## src/rtl/layer_1_pixel_sequencer_pkg.sv

```systemverilog
// Shared constants, state encoding and helpers for the layer-1 pixel sequencer.
package layer_1_pixel_sequencer_pkg;

  localparam int unsigned SIZE            = 8;
  localparam int unsigned NUM_NEURONS     = 5;
  localparam int unsigned NUM_PIXELS      = 256;
  localparam int unsigned ADDR_WIDTH      = $clog2(NUM_PIXELS);
  // Matches the downstream load-register + accumulate-register pipeline depth.
  localparam int unsigned DRAIN_CYCLES    = 2;
  localparam int unsigned DRAIN_CNT_WIDTH = 2;

  typedef enum logic [2:0] {
    StIdle   = 3'd0,
    StClear  = 3'd1,
    StStream = 3'd2,
    StDrain  = 3'd3,
    StDone   = 3'd4
  } state_e;

  // Extract the weight lane of neuron n (0-based); neuron 1 sits in the low bits.
  function automatic logic [SIZE-1:0] weight_lane(input logic [NUM_NEURONS*SIZE-1:0] word,
                                                  input int unsigned n);
    return word[n*SIZE +: SIZE];
  endfunction

endpackage

```

## src/rtl/layer_1_pixel_sequencer_image_shift_register.sv

```systemverilog
// Holds the captured image and presents pixels in order, one per shift.
module layer_1_pixel_sequencer_image_shift_register
  import layer_1_pixel_sequencer_pkg::*;
(
  input  logic                  clk_i,
  input  logic                  rst_ni,
  input  logic                  load_i,
  input  logic                  shift_i,
  input  logic [NUM_PIXELS-1:0] data_i,
  output logic                  pixel_o
);

  logic [NUM_PIXELS-1:0] img_q, img_d;

  // Load wins over shift; bit 0 is always the next pixel to issue.
  always_comb begin
    img_d = img_q;
    if (load_i) begin
      img_d = data_i;
    end else if (shift_i) begin
      img_d = {1'b0, img_q[NUM_PIXELS-1:1]};
    end
  end

  // Image storage register.
  always_ff @(posedge clk_i or negedge rst_ni) begin
    if (!rst_ni) begin
      img_q <= '0;
    end else begin
      img_q <= img_d;
    end
  end

  assign pixel_o = img_q[0];

endmodule

```

## src/rtl/layer_1_pixel_sequencer.sv

```systemverilog
// Walks a captured 16x16 binary image one pixel per cycle, fetching the five
// layer-1 weights per pixel from a synchronous ROM and driving the downstream
// mask-multiply/accumulate block.
module layer_1_pixel_sequencer
  import layer_1_pixel_sequencer_pkg::*;
(
  input  logic                        clk_i,
  input  logic                        reset_ni,
  input  logic                        start_i,
  input  logic [NUM_PIXELS-1:0]       image_data_i,
  output logic                        weight_rd_en_o,
  output logic [ADDR_WIDTH-1:0]       weight_addr_o,
  input  logic [NUM_NEURONS*SIZE-1:0] weight_data_i,
  output logic                        acc_clear_o,
  output logic                        load_o,
  output logic                        accumulate_o,
  output logic                        mask_input_o,
  output logic [SIZE-1:0]             vector_input_1_o,
  output logic [SIZE-1:0]             vector_input_2_o,
  output logic [SIZE-1:0]             vector_input_3_o,
  output logic [SIZE-1:0]             vector_input_4_o,
  output logic [SIZE-1:0]             vector_input_5_o,
  output logic                        busy_o,
  output logic                        done_o
);

  localparam logic [ADDR_WIDTH-1:0]      LastPixel = ADDR_WIDTH'(NUM_PIXELS - 1);
  localparam logic [DRAIN_CNT_WIDTH-1:0] LastDrain = DRAIN_CNT_WIDTH'(DRAIN_CYCLES - 1);

  state_e                     state_q, state_d;
  logic [ADDR_WIDTH-1:0]      cnt_q, cnt_d;       // pixel issued in the current STREAM cycle
  logic [DRAIN_CNT_WIDTH-1:0] drain_q, drain_d;
  logic                       rd_en_q, rd_en_d;
  logic [ADDR_WIDTH-1:0]      addr_q, addr_d;
  logic                       acc_clear_q, acc_clear_d;
  logic                       load_q, load_d;
  logic                       mask_q, mask_d;
  logic                       busy_q, busy_d;
  logic                       done_q, done_d;
  logic                       img_load, img_shift, pixel;

  layer_1_pixel_sequencer_image_shift_register u_image (
    .clk_i   (clk_i),
    .rst_ni  (reset_ni),
    .load_i  (img_load),
    .shift_i (img_shift),
    .data_i  (image_data_i),
    .pixel_o (pixel)
  );

  // Next-state and next-output logic; every output is computed one cycle ahead
  // so that the ports come straight from flops.
  always_comb begin
    state_d     = state_q;
    cnt_d       = cnt_q;
    drain_d     = drain_q;
    rd_en_d     = 1'b0;
    addr_d      = addr_q;
    acc_clear_d = 1'b0;
    load_d      = 1'b0;
    mask_d      = 1'b0;
    busy_d      = busy_q;
    done_d      = 1'b0;
    img_load    = 1'b0;
    img_shift   = 1'b0;

    unique case (state_q)
      StIdle: begin
        busy_d = 1'b0;
        if (start_i) begin
          state_d     = StClear;
          cnt_d       = '0;
          img_load    = 1'b1;
          rd_en_d     = 1'b1;
          addr_d      = '0;
          acc_clear_d = 1'b1;
          busy_d      = 1'b1;
        end
      end
      StClear: begin
        // ROM samples address 0 at this edge; pixel 0 issues next cycle.
        state_d   = StStream;
        rd_en_d   = 1'b1;
        addr_d    = ADDR_WIDTH'(1);
        load_d    = 1'b1;
        mask_d    = pixel;
        img_shift = 1'b1;
      end
      StStream: begin
        if (cnt_q == LastPixel) begin
          state_d = StDrain;
          drain_d = '0;
        end else begin
          cnt_d     = cnt_q + ADDR_WIDTH'(1);
          load_d    = 1'b1;
          mask_d    = pixel;
          img_shift = 1'b1;
          // The last pixel's data is already in flight; no read, address holds.
          if (cnt_q != LastPixel - ADDR_WIDTH'(1)) begin
            rd_en_d = 1'b1;
            addr_d  = cnt_q + ADDR_WIDTH'(2);
          end
        end
      end
      StDrain: begin
        if (drain_q == LastDrain) begin
          state_d = StDone;
          done_d  = 1'b1;
        end else begin
          drain_d = drain_q + DRAIN_CNT_WIDTH'(1);
        end
      end
      StDone: begin
        state_d = StIdle;
        busy_d  = 1'b0;
      end
      default: begin
        state_d = StIdle;
        busy_d  = 1'b0;
      end
    endcase
  end

  // State, counter and registered outputs.
  always_ff @(posedge clk_i or negedge reset_ni) begin
    if (!reset_ni) begin
      state_q     <= StIdle;
      cnt_q       <= '0;
      drain_q     <= '0;
      rd_en_q     <= 1'b0;
      addr_q      <= '0;
      acc_clear_q <= 1'b0;
      load_q      <= 1'b0;
      mask_q      <= 1'b0;
      busy_q      <= 1'b0;
      done_q      <= 1'b0;
    end else begin
      state_q     <= state_d;
      cnt_q       <= cnt_d;
      drain_q     <= drain_d;
      rd_en_q     <= rd_en_d;
      addr_q      <= addr_d;
      acc_clear_q <= acc_clear_d;
      load_q      <= load_d;
      mask_q      <= mask_d;
      busy_q      <= busy_d;
      done_q      <= done_d;
    end
  end

  assign weight_rd_en_o = rd_en_q;
  assign weight_addr_o  = addr_q;
  assign acc_clear_o    = acc_clear_q;
  assign load_o         = load_q;
  assign accumulate_o   = load_q;
  assign mask_input_o   = mask_q;
  assign busy_o         = busy_q;
  assign done_o         = done_q;

  // ROM data passes straight through, gated so vectors read 0 outside issue cycles.
  assign vector_input_1_o = load_q ? weight_lane(weight_data_i, 0) : '0;
  assign vector_input_2_o = load_q ? weight_lane(weight_data_i, 1) : '0;
  assign vector_input_3_o = load_q ? weight_lane(weight_data_i, 2) : '0;
  assign vector_input_4_o = load_q ? weight_lane(weight_data_i, 3) : '0;
  assign vector_input_5_o = load_q ? weight_lane(weight_data_i, 4) : '0;

endmodule

```

## config.mk

```make
export PLATFORM = asap7
export DESIGN_NAME = layer_1_pixel_sequencer
export DESIGN_NICKNAME = d
export VERILOG_FILES = /design/src/rtl/layer_1_pixel_sequencer_pkg.sv /design/src/rtl/layer_1_pixel_sequencer_image_shift_register.sv /design/src/rtl/layer_1_pixel_sequencer.sv
export SDC_FILE = /design/constraint.sdc
export NUM_CORES = 1
export LEC_CHECK = 0
export ABC_CLOCK_PERIOD_IN_PS = 490
export BUFFER_PORTS_ARGS = -buffer_cell BUFx2_ASAP7_75t_R
export CORE_UTILIZATION = 50
export CORNER = TC
export DETAILED_ROUTE_END_ITERATION = 12
export PLACE_DENSITY = 0.8
export SKIP_LAST_GASP = 1
export SLEW_MARGIN = 25
export SYNTH_ARGS = -nofsm -noshare
export SYNTH_HDL_FRONTEND = slang
export SYNTH_SLANG_ARGS = --single-unit
```

## constraint.sdc

```tcl
# times in ps, capacitances in fF
create_clock -name clk_i -period 490 [get_ports clk_i]
set_input_delay 24.5 -clock clk_i [delete_from_list [all_inputs] [get_ports clk_i]]
set_output_delay 24.5 -clock clk_i [all_outputs]
set_load 0.5 [all_outputs]
```

* Word-level counts from Yosys, hierarchy flattened
Index checks and enable logic that the tools add are counted.
Storage, ports and cells: register bits 283, logic and storage cells 68
Operators by class: $add $sub $neg 3, equality and inequality tests 12, mux-type cells 32, reductions and logical operators 10
Operators with widths (number):
- 256-bit two-way mux | 2
- 8-bit two-way mux | 9
- 8-bit case mux with 3 select lines | 1
- 8-bit case mux with 2 select lines | 1
- 2-bit != test (second input constant) | 6
- 3-bit case mux with 4 select lines | 1
- 3-bit two-way mux | 3
- 3-bit AND reduction | 3
- 8-bit by 1-bit adder with 8-bit output (second input constant) | 1
- 8-bit by 2-bit adder with 8-bit output (second input constant) | 1
- 8-bit equality test (second input constant) | 1
- 1-bit two-way mux | 8
- 8-bit != test (second input constant) | 1
- 3-bit by 2-bit equality test with 1-bit output (second input constant) | 2
- 1-bit case mux with 2 select lines | 3
- 2-bit nonzero test | 3
- 2-bit two-way mux | 2
- 2-bit case mux with 2 select lines | 1
- 4-bit AND reduction | 1
- 3-bit by 1-bit equality test with 1-bit output (second input constant) | 1
- 3-bit logical NOT | 1
- 1-bit case mux with 3 select lines | 1
- 3-bit nonzero test | 1
- 3-bit OR reduction | 1
- 2 further kinds | 2

* Depth between registers and ports, before layout
Gate-level depths: netlist of run 1.
word-level depth 5, gate-level depth with buffers 9, depth with buffers taken out 6

* Hierarchy
Synthesis of run 1 repeated with hierarchy kept, for this count alone.
Unflattened totals: cells, all modules 1577, area, all modules 224.095 µm²
Modules (own cells, without submodules):
- layer_1_pixel_sequencer_image_shift_register | instances 1, cells each 1393, area each 199.527 µm²
- layer_1_pixel_sequencer | instances 1, cells each 184, area each 24.567 µm²

* Least setup slack after synthesis of run 1
Ideal clock, no wire load.
path kind register to register, start register cnt_q[2], end register u_image.img_q[160], library setup time 24.0 ps, data arrival time 303.7 ps, required time 466.0 ps, path slack 162.3 ps, cell stages (with the launch flop) 8, buffers on the path 2, clock period less this slack 327.7 ps, cell sequence DFFASRHQNx1 -> OR4x1 -> OR2x2 -> AO221x2 -> BUFx3 -> BUFx3 -> OA211x2 -> AOI21x1
On the way: cells in the longest elaborated chain, start to end 4
RTL lines:
- from (decl) | line layer_1_pixel_sequencer.sv:31 | logic [ADDR_WIDTH-1:0] cnt_q, cnt_d;
- from (signal assigned) | line layer_1_pixel_sequencer.sv:139 | cnt_q <= cnt_d;
- 8-bit equality test | line layer_1_pixel_sequencer.sv:90 | if (cnt_q == LastPixel) begin
- 1-bit two-way mux | line layer_1_pixel_sequencer.sv:90
- 1-bit case mux with 2 select lines | line layer_1_pixel_sequencer.sv:67 | unique case (state_q)
- 2-bit nonzero test (no line)
- to (signal assigned) | line layer_1_pixel_sequencer_image_shift_register.sv:30 | img_q <= img_d;
- to (decl) | line layer_1_pixel_sequencer_image_shift_register.sv:13 | logic [NUM_PIXELS-1:0] img_q, img_d;
Every way passes these cells. A chain may end at the register's enable or synchronous reset.

* Worst setup path in the final report of run 1
start register state_q[0], end register u_image.img_q[89]
On the way: cells in the longest elaborated chain, start to end 3, elaborated cells between the ends (all ways) 7, those cells by class 2 x eq/ne; 3 x mux; 2 x reduce/logical
RTL lines:
- from (decl) | line layer_1_pixel_sequencer.sv:30 | state_e state_q, state_d;
- from (signal assigned) | line layer_1_pixel_sequencer.sv:127 | state_q <= StIdle;
- from (signal assigned) | line layer_1_pixel_sequencer.sv:138 | state_q <= state_d;
- 3-bit by 2-bit equality test with 1-bit output, or another cell as far along | line layer_1_pixel_sequencer.sv:67
- 1-bit case mux with 2 select lines or 1-bit two-way mux (tied branches) | line layer_1_pixel_sequencer.sv:67
- 2-bit nonzero test (no line) or 256-bit two-way mux (tied branches)
Parallel ways exist; a longest one is shown, timed or not.

==> results of run 1 <==
[cells in the final DEF, fill, tap and decap left out, types with 2 or more instances in the layout]
master and count:
OR2x2 4, OA211x2 261, BUFx10 7, BUFx8 46, NOR2x1 2, AND4x1 2
AO32x1 8, AND3x1 7, AOI21x1 255, BUFx4 5, AO221x1 2, BUFx3 9
OA21x2 3, TIEHIx1 283, DFFASRHQNx1 283, AO21x1 8, OR4x1 3, INVx1 31
OAI21x1 3, OR3x1 8, AND2x2 43, BUFx2 1071, BUFx24 2, NAND2x1 266
BUFx6f 12, AO22x1 3
[stage by stage]
stage	total power [W]	cell area, um2	util [%]	hold slack, ps	worst slack [ps]
2_1_floorplan	0.00323	227	-	3.34	162
3_3_place_gp	0.00327	248	58.6	52.5	86.5
3_5_place_dp	0.00332	248	58.6	50.9	74.5
4_1_cts	0.00400	288	68.1	-33.0	61.8
5_1_grt	0.00425	311	73.4	-1.63	-0.121
6_report	0.00412	311	73.4	2.03	-10.8
[synthesized netlist by cell type (4+ instances only)]
| library cell | number |
|---|---|
| BUFx2 | 63 |
| BUFx6f | 37 |
| OA211x2 | 261 |
| AND2x2 | 43 |
| AND3x1 | 7 |
| BUFx3 | 22 |
| AO21x1 | 8 |
| AOI21x1 | 255 |
| AO32x1 | 8 |
| OR2x2 | 4 |
| INVx1 | 31 |
| NAND2x1 | 266 |
| DFFASRHQNx1 | 283 |
| OR3x1 | 8 |
[routing by layer]
layer | global-route usage (%) | vias up | wire length [um]
M1 | - | 6987 | -
M2 | 26.1 | 10500 | 1750
M3 | 25.1 | 1774 | 3230
M4 | 3.30 | 283 | 763
M5 | 3.82 | 0 | 284
M6 | 0 | 0 | 0
M7 | 0 | - | 0
[cells by family after synthesis]
| kind of cell | synth area share (%) |
|---|---|
| compound gates | 29.7 |
| flops | 50.1 |
| buf+inv | 6.28 |
| simple gates | 13.8 |
| xor+xnor | 0.0749 |
| other cells | 0.0204 |
[state kept, by name (all words and copies together) (netlist names), 2 cells and up]
signal / cells
cnt_q: 8
state_q: 3
drain_q: 2
u_image.img_q: 256
weight_addr_o: 8
[layout make-up]
type	count	area (um2)	share of cell area, %
Sequential cell	283	107	34.5
Multi-Input combinational cell	884	93.4	30.1
Timing Repair Buffer	1091	82.0	26.4
Tie cell	283	12.4	3.99
Clock buffer	61	9.48	3.05
Tap cell	152	4.43	1.43
Inverter	32	1.50	0.484
Clock inverter	1	0.0729	0.0235
[worst max-delay path by stage]
stage | start | endpoint | slack (ps) | depth (start not counted)
finish | state_q[0] | u_image.img_q[89] | -11 | 9
detailed placement | state_q[0] | u_image.img_q[174] | 75 | 7
CTS | state_q[0] | u_image.img_q[44] | 62 | 8
floorplan | cnt_q[2] | u_image.img_q[160] | 162 | 7
global route | state_q[0] | u_image.img_q[89] | -0.1 | 9
global placement | state_q[0] | u_image.img_q[95] | 86 | 7
[worst register-to-register path, stage delays in order (launching register included)]
cell	delay (ps)
DFFASRHQNx1	83
NAND2x1	29
OR3x2	67
INVx8	32
BUFx10	43
BUFx24	70
NAND2x1	69
BUFx2	26
OA211x2	39
AOI21x1	18
[power breakdown]
| group | internal [W] | total (W) | switching [W] |
|---|---|---|---|
| logic | 0.000951 | 0.00207 | 0.00112 |
| clock network | 0.000363 | 0.000613 | 0.000250 |
| registers | 0.00119 | 0.00144 | 0.000245 |
==> results.cfg, run 1 <==
[setup_path]
critPathArrivalTime_ps = 572
cp-end-kind = register
startpoint_type = register
timing.critical_path.buf_inv = 4
criticalPathCategory = reg -> reg
crit_top_cell = NAND2x1
crit_chain = NAND2x1 -> OR3x2 -> INVx8 -> BUFx10 -> BUFx24 -> NAND2x1 -> BUFx2 -> OA211x2 -> AOI21x1
cp_max_fo = 94
slowest_stage = DFFASRHQNx1
cpPeakStageDelay_ps = 83
critical-path-top-delay-family = buffers and inverters
reg2reg_from = state_q[0]
r2r_slack_ps = -11
worstRegToRegCells = 9
cp.required_ps = 561
worstReg2RegEnd = u_image.img_q[89]

[place]
place.gp.congestion = 0.556
dp_cells = 2012
dpl.hpwl_um = 3200
io_buffers = 353

[sta]
final.setup.tns_ps = -17.6
worstMarginPinSlew_ps = 238
slew_viol_final = 0
period_needed_ps = 501
fin_ws_ps = -10.8
skew_ps = 7.96
fin_crit_sh_pct = 102
fmax_ghz = 2.00
relSlewSlack_pct = 25.8
hold_viol = 0
setup_viol = 4

[synth]
synth_cells = 1323
synth-async-reset-ratio_pct = 100
synth-main-ff-cell = DFFASRHQNx1
yosys.area.top_type = DFFASRHQNx1
yosys.area.top_type_share_pct = 50.1
synthesis.area_um2 = 214
yosys_warnings = 1
synth_seq_cells = 283
yosys.cell_types.count = 30
synth.avg_cell_area_um2 = 0.162
synthTopCellsByArea = DFFASRHQNx1 50%, OA211x2 14%, AOI21x1 14%
yosysSeqAreaShare_pct = 50.1

[finish]
nets = 2909
syn_to_final_growth_pct = 45.0
stdcell_count = 2787
n_antenna_cell = 0
num-fill-cells = 1560
drive_gt1_share_pct = 55.7

[clock_network]
cts.sinks = 283
cts-buffers-inserted = 35
postCtsSetupBuffers = 0
clockBufferDepth = 3
h-tree-depth = 2
clock_latency_ps = 97
cts-root-buf = BUFx4
clk_pin_slew_worst_paths_ps = 17
hold_buffers = 416
tritoncts = done

[route]
wirelength_um = 6020
wl_per_cell_um = 2.16
antenna_left = 0
vias = 19600
drt_iter0_markers = 771
vias_per_cell = 7.02
drcViolationCount = 0
dr.pass1.iters = 5

[run]
drv_cap = 0

[global_route]
grt_max_degree = 130
grt_pass1_wl_um = 8090
track_usage_pct = 11.9
gr-total-overflow = 0
grt_pass1_vias = 16500

[floorplan]
die_h_um = 22.7
io-pin-count = 354
dieArea_um2 = 515
dieWidth_um = 22.7
initial_core_util_pct = 50.6
rows = 76
core_um2 = 423

[pwr]
p_per_area_mw_per_mm2 = 13300
ir_worst_vdd_v = 0.00892
p_leak_nw = 241

[min_path]
hp-class = in -> async

[run_status]
status = finished with violations
violations = setup timing
(Power assumes the default switching activity.)
==> inputs of run 2 (changes only) <==
--- a/config.mk
+++ b/config.mk
@@ -10,7 +10,9 @@
 export CORE_UTILIZATION = 50
 export CORNER = TC
 export DETAILED_ROUTE_END_ITERATION = 12
+export MAX_ROUTING_LAYER = M5
 export PLACE_DENSITY = 0.8
+export SKIP_CTS_REPAIR_TIMING = 1
 export SKIP_LAST_GASP = 1
 export SLEW_MARGIN = 25
 export SYNTH_ARGS = -nofsm -noshare
==> results.cfg, run 2 (same netlist as run 1, synthesis figures left out) <==
[clock_network]
tritoncts = done
clock_latency_ps = 95
clk_pin_slew_worst_paths_ps = 15
cts-root-buf = BUFx4
h-tree-depth = 2
cts-buffers-inserted = 36
cts.sinks = 283
clockBufferDepth = 3

[setup_path]
worstRegToRegCells = 7
critPathArrivalTime_ps = 537
cp.required_ps = 562
crit_start = state_q[0]
criticalPathCategory = reg -> reg
cp_max_fo = 114
cp-end-kind = register
startpoint_type = register
reg2reg_from = state_q[0]

[global_route]
track_usage_pct = 13.8
grt_pass1_wl_um = 7250
grt_pass1_vias = 14300
gr-total-overflow = 0
grt_max_degree = 145

[place]
place_ws_ps = 73.3
dpl.hpwl_um = 3230
place.gp.congestion = 0.627
io_buffers = 353
post_dp_cell_area_um2 = 249

[run_status]
status = finished with violations
violations = hold timing

[sta]
fin_crit_sh_pct = 94.9
grt_setup_unrepaired = no
skew_ps = 5.91
slew_viol_final = 0
whs_ps = -28.0
relSlewSlack_pct = 4.96
period_needed_ps = 465
setup_viol = 0
final.setup.tns_ps = 0
hold_viol = 115
worstMarginPinSlew_ps = 304
fin_ws_ps = 25.0
fmax_ghz = 2.15

[finish]
largest_register_ff_count = 256
num-fill-cells = 1844
seq_area_um2 = 107
final_common_cell = BUFx2
regMostFlops = u_image.img_q
nets = 2622
fin_area_um2 = 289
syn_to_final_growth_pct = 35.1
drive_gt1_share_pct = 50.3
most-common-layout-cells = 782 x BUFx2, 283 x DFFASRHQNx1, 283 x TIEHIx1
n_antenna_cell = 0
multi_input_area_um2 = 93.4

[min_path]
hold_depth = 4
hp-class = in -> reg
hold_start = image_data_i[85]

[route]
wl_per_cell_um = 2.05
antenna_left = 0
vias_per_cell = 6.98
drcViolationCount = 0
vias = 17400
dr.pass1.iters = 4
drt_iter0_markers = 581
wirelength_um = 5120

[floorplan]
rows = 76
initial_core_util_pct = 50.6
core_um2 = 423
die_h_um = 22.7
dieArea_um2 = 515
dieWidth_um = 22.7
io-pin-count = 354

[run]
drv_cap = 0

[pwr]
p_leak_nw = 220
ir_worst_vdd_v = 0.00539
p_per_area_mw_per_mm2 = 13900
## run 2: through the flow
step,total power [W],hold slack [ps],util (%),instances
finish,0.00401,-28.0,68.4,2498
global route,0.00415,-35.5,68.4,2498
CTS,0.00390,-58.4,60.9,2077
detailed placement,0.00333,48.4,58.8,2016
global placement,0.00327,46.1,58.6,2012
floorplan,0.00323,3.34,-,1605
## run 2: path summary, 6_finish.rpt
| check | slack, ps | endpoint |
|---|---|---|
| max | 25 | u_image.img_q[70] |
| min reg2reg | 55 | mask_input_o |
| max reg2reg | 25 | u_image.img_q[70] |
| max in group asynchronous | 343 | u_image.img_q[158] |
| min in group asynchronous | 2 | u_image.img_q[37] |
| min | -28 | u_image.img_q[85] |
## run 2: power breakdown
part           internal (W)  switching, W
combinational      0.000922       0.00108
clock              0.000342      0.000242
sequential          0.00119      0.000234
total               0.00246       0.00156
## run 2: area by class of cell
class	count	area share, %
tap	152	1.53
sequential	283	37.1
inverter	32	0.519
timing repair buffer	803	21.2
clock buffer	60	3.11
clock inverter	1	0.0302
tie	283	4.28
multi-input combinational	884	32.3
## run 2: worst max-delay path: stages, from the launching register on
cell	delay, ps
DFFASRHQNx1	85
NAND2x1	35
OR3x2	53
INVx8	18
AO221x2	63
BUFx10	47
OA211x2	78
AOI21x1	15
## run 2: metal layers
metal  global-route usage (%)  vias to the layer above  routed length, um
M4                       3.01                      275                557
M5                       3.92                        0                278
M7                          -                        -                  0
M2                       24.2                     9516               1670
M6                          -                        0                  0
M1                          -                     6411                  -
M3                       20.9                     1238               2620
==> inputs of run 3 (changes only) <==
--- a/config.mk
+++ b/config.mk
@@ -7,11 +7,13 @@
 export LEC_CHECK = 0
 export ABC_CLOCK_PERIOD_IN_PS = 490
 export BUFFER_PORTS_ARGS = -buffer_cell BUFx2_ASAP7_75t_R
-export CORE_UTILIZATION = 50
+export CELL_PAD_IN_SITES_DETAIL_PLACEMENT = 2
+export CELL_PAD_IN_SITES_GLOBAL_PLACEMENT = 2
+export CORE_UTILIZATION = 41
 export CORNER = TC
 export DETAILED_ROUTE_END_ITERATION = 12
 export MAX_ROUTING_LAYER = M5
-export PLACE_DENSITY = 0.8
+export PLACE_DENSITY = 0.93
 export SKIP_CTS_REPAIR_TIMING = 1
 export SKIP_LAST_GASP = 1
 export SLEW_MARGIN = 25
==> results.cfg, run 3 (same netlist as run 1, synthesis figures left out) <==
[run_status]
status = finished with violations
violations = hold timing, setup timing

[clock_network]
tritoncts = done
cts-buffers-inserted = 17
clk_pin_slew_worst_paths_ps = 21
h-tree-depth = 1
clock_latency_ps = 90
cts.sinks = 283
clockBufferDepth = 3
cts-root-buf = BUFx8

[place]
post_dp_cell_area_um2 = 249
dpl.hpwl_um = 3780
io_buffers = 353
place.gp.congestion = 0.616
place_ws_ps = 74.5

[pwr]
p_leak_nw = 209
p_per_area_mw_per_mm2 = 14300
ir_worst_vdd_v = 0.00714
total_power_w = 0.00409

[finish]
final_common_cell = BUFx2
fin_area_um2 = 287
nets = 2595
most-common-layout-cells = 766 x BUFx2, 283 x DFFASRHQNx1, 283 x TIEHIx1
fin_util_pct = 55.5
drive_gt1_share_pct = 49.4
n_antenna_cell = 0
syn_to_final_growth_pct = 33.9
regMostFlops = u_image.img_q
largest_register_ff_count = 256

[setup_path]
criticalPathCategory = reg -> reg
cp_max_fo = 122
cp.required_ps = 548
startpoint_type = register
cp-end-kind = register
critPathArrivalTime_ps = 596

[global_route]
grt_pass1_wl_um = 8150
grt_max_degree = 139
grt_pass1_vias = 14900
track_usage_pct = 13.1
gr-total-overflow = 0

[floorplan]
io-pin-count = 354
initial_core_util_pct = 41.4
die_h_um = 24.9
dieWidth_um = 24.9
core_um2 = 517
rows = 84
dieArea_um2 = 618

[route]
vias_per_cell = 7.49
vias = 18500
wl_m2_um = 2500
wl_m4_um = 640
wirelength_um = 7740
dr.pass1.iters = 4
antenna_left = 0
wl_per_cell_um = 3.13
drcViolationCount = 0
wl_m3_um = 4270
drt_iter0_markers = 596

[sta]
relSlewSlack_pct = 1.66
fmax_ghz = 1.86
setup_viol = 75
whs_ps = -20.9
skew_ps = 10.8
fin_ws_ps = -47.6
period_needed_ps = 538
slew_viol_final = 0
hold_viol = 53
fin_crit_sh_pct = 110
final.setup.tns_ps = -2331
worstMarginPinSlew_ps = 315

[min_path]
hp-class = in -> reg

[run]
drv_cap = 0
-- run 3: cell count changes in the layout (fill, tap and decap cells not counted), sizes merged --
cell     before  now
BUF         863  821
CKINVDC       0    1
INV          33   34
-- run 3: worst paths after layout --
path / startpoint / endpoint / slack [ps] / depth (start not counted)
worst max-delay path: state_q[0] / u_image.img_q[130] / -48 / 7
worst min-delay path: image_data_i[120] / u_image.img_q[120] / -21 / 4
worst max register to register: state_q[0] / u_image.img_q[130] / -48 / 7
worst min register to register: u_image.img_q[166] / u_image.img_q[166] / 57 / 1
max in group asynchronous: reset_ni / u_image.img_q[186] / 396 / 5
min in group asynchronous: reset_ni / u_image.img_q[16] / 8 / 5
-- run 3: critical path, cell delays in order (launching register included) --
cell and delay [ps]:
DFFASRHQNx1 91, NAND2x1 41, OR3x2 57, INVx8 20
AO221x2 45, BUFx6f 30, OA211x2 107, AOI21x1 18
-- run 3: per-stage QoR --
stage          cells  hold slack (ps)
2_1_floorplan   1605             3.34
3_3_place_gp    2029             44.4
3_5_place_dp    2031             43.9
4_1_cts         2060            -53.3
5_1_grt         2474            -23.9
6_report        2474            -20.9
-- run 3: final cells by class --
type	instances	area [um2]
tie	283	12.4
inverter	32	1.50
sequential	283	107
tap	168	4.90
timing repair buffer	795	60.2
multi-input combinational	884	93.4
clock inverter	3	0.554
clock buffer	26	6.44
fill	3446	230
-- run 3: where the power goes --
part / switching, W / internal, W
combinational: 0.00119 / 0.000910
sequential: 0.000268 / 0.00119
clock: 0.000253 / 0.000276
-- run 3: metal layers --
metal / track usage, % / up-vias / share of wire [%]
M7: - / - / 0
M6: - / 0 / 0
M5: 2.59 / 0 / 4.2
M4: 2.18 / 268 / 8.3
M3: 20.8 / 1400 / 55
M2: 23.4 / 10500 / 32
M1: - / 6344 / -
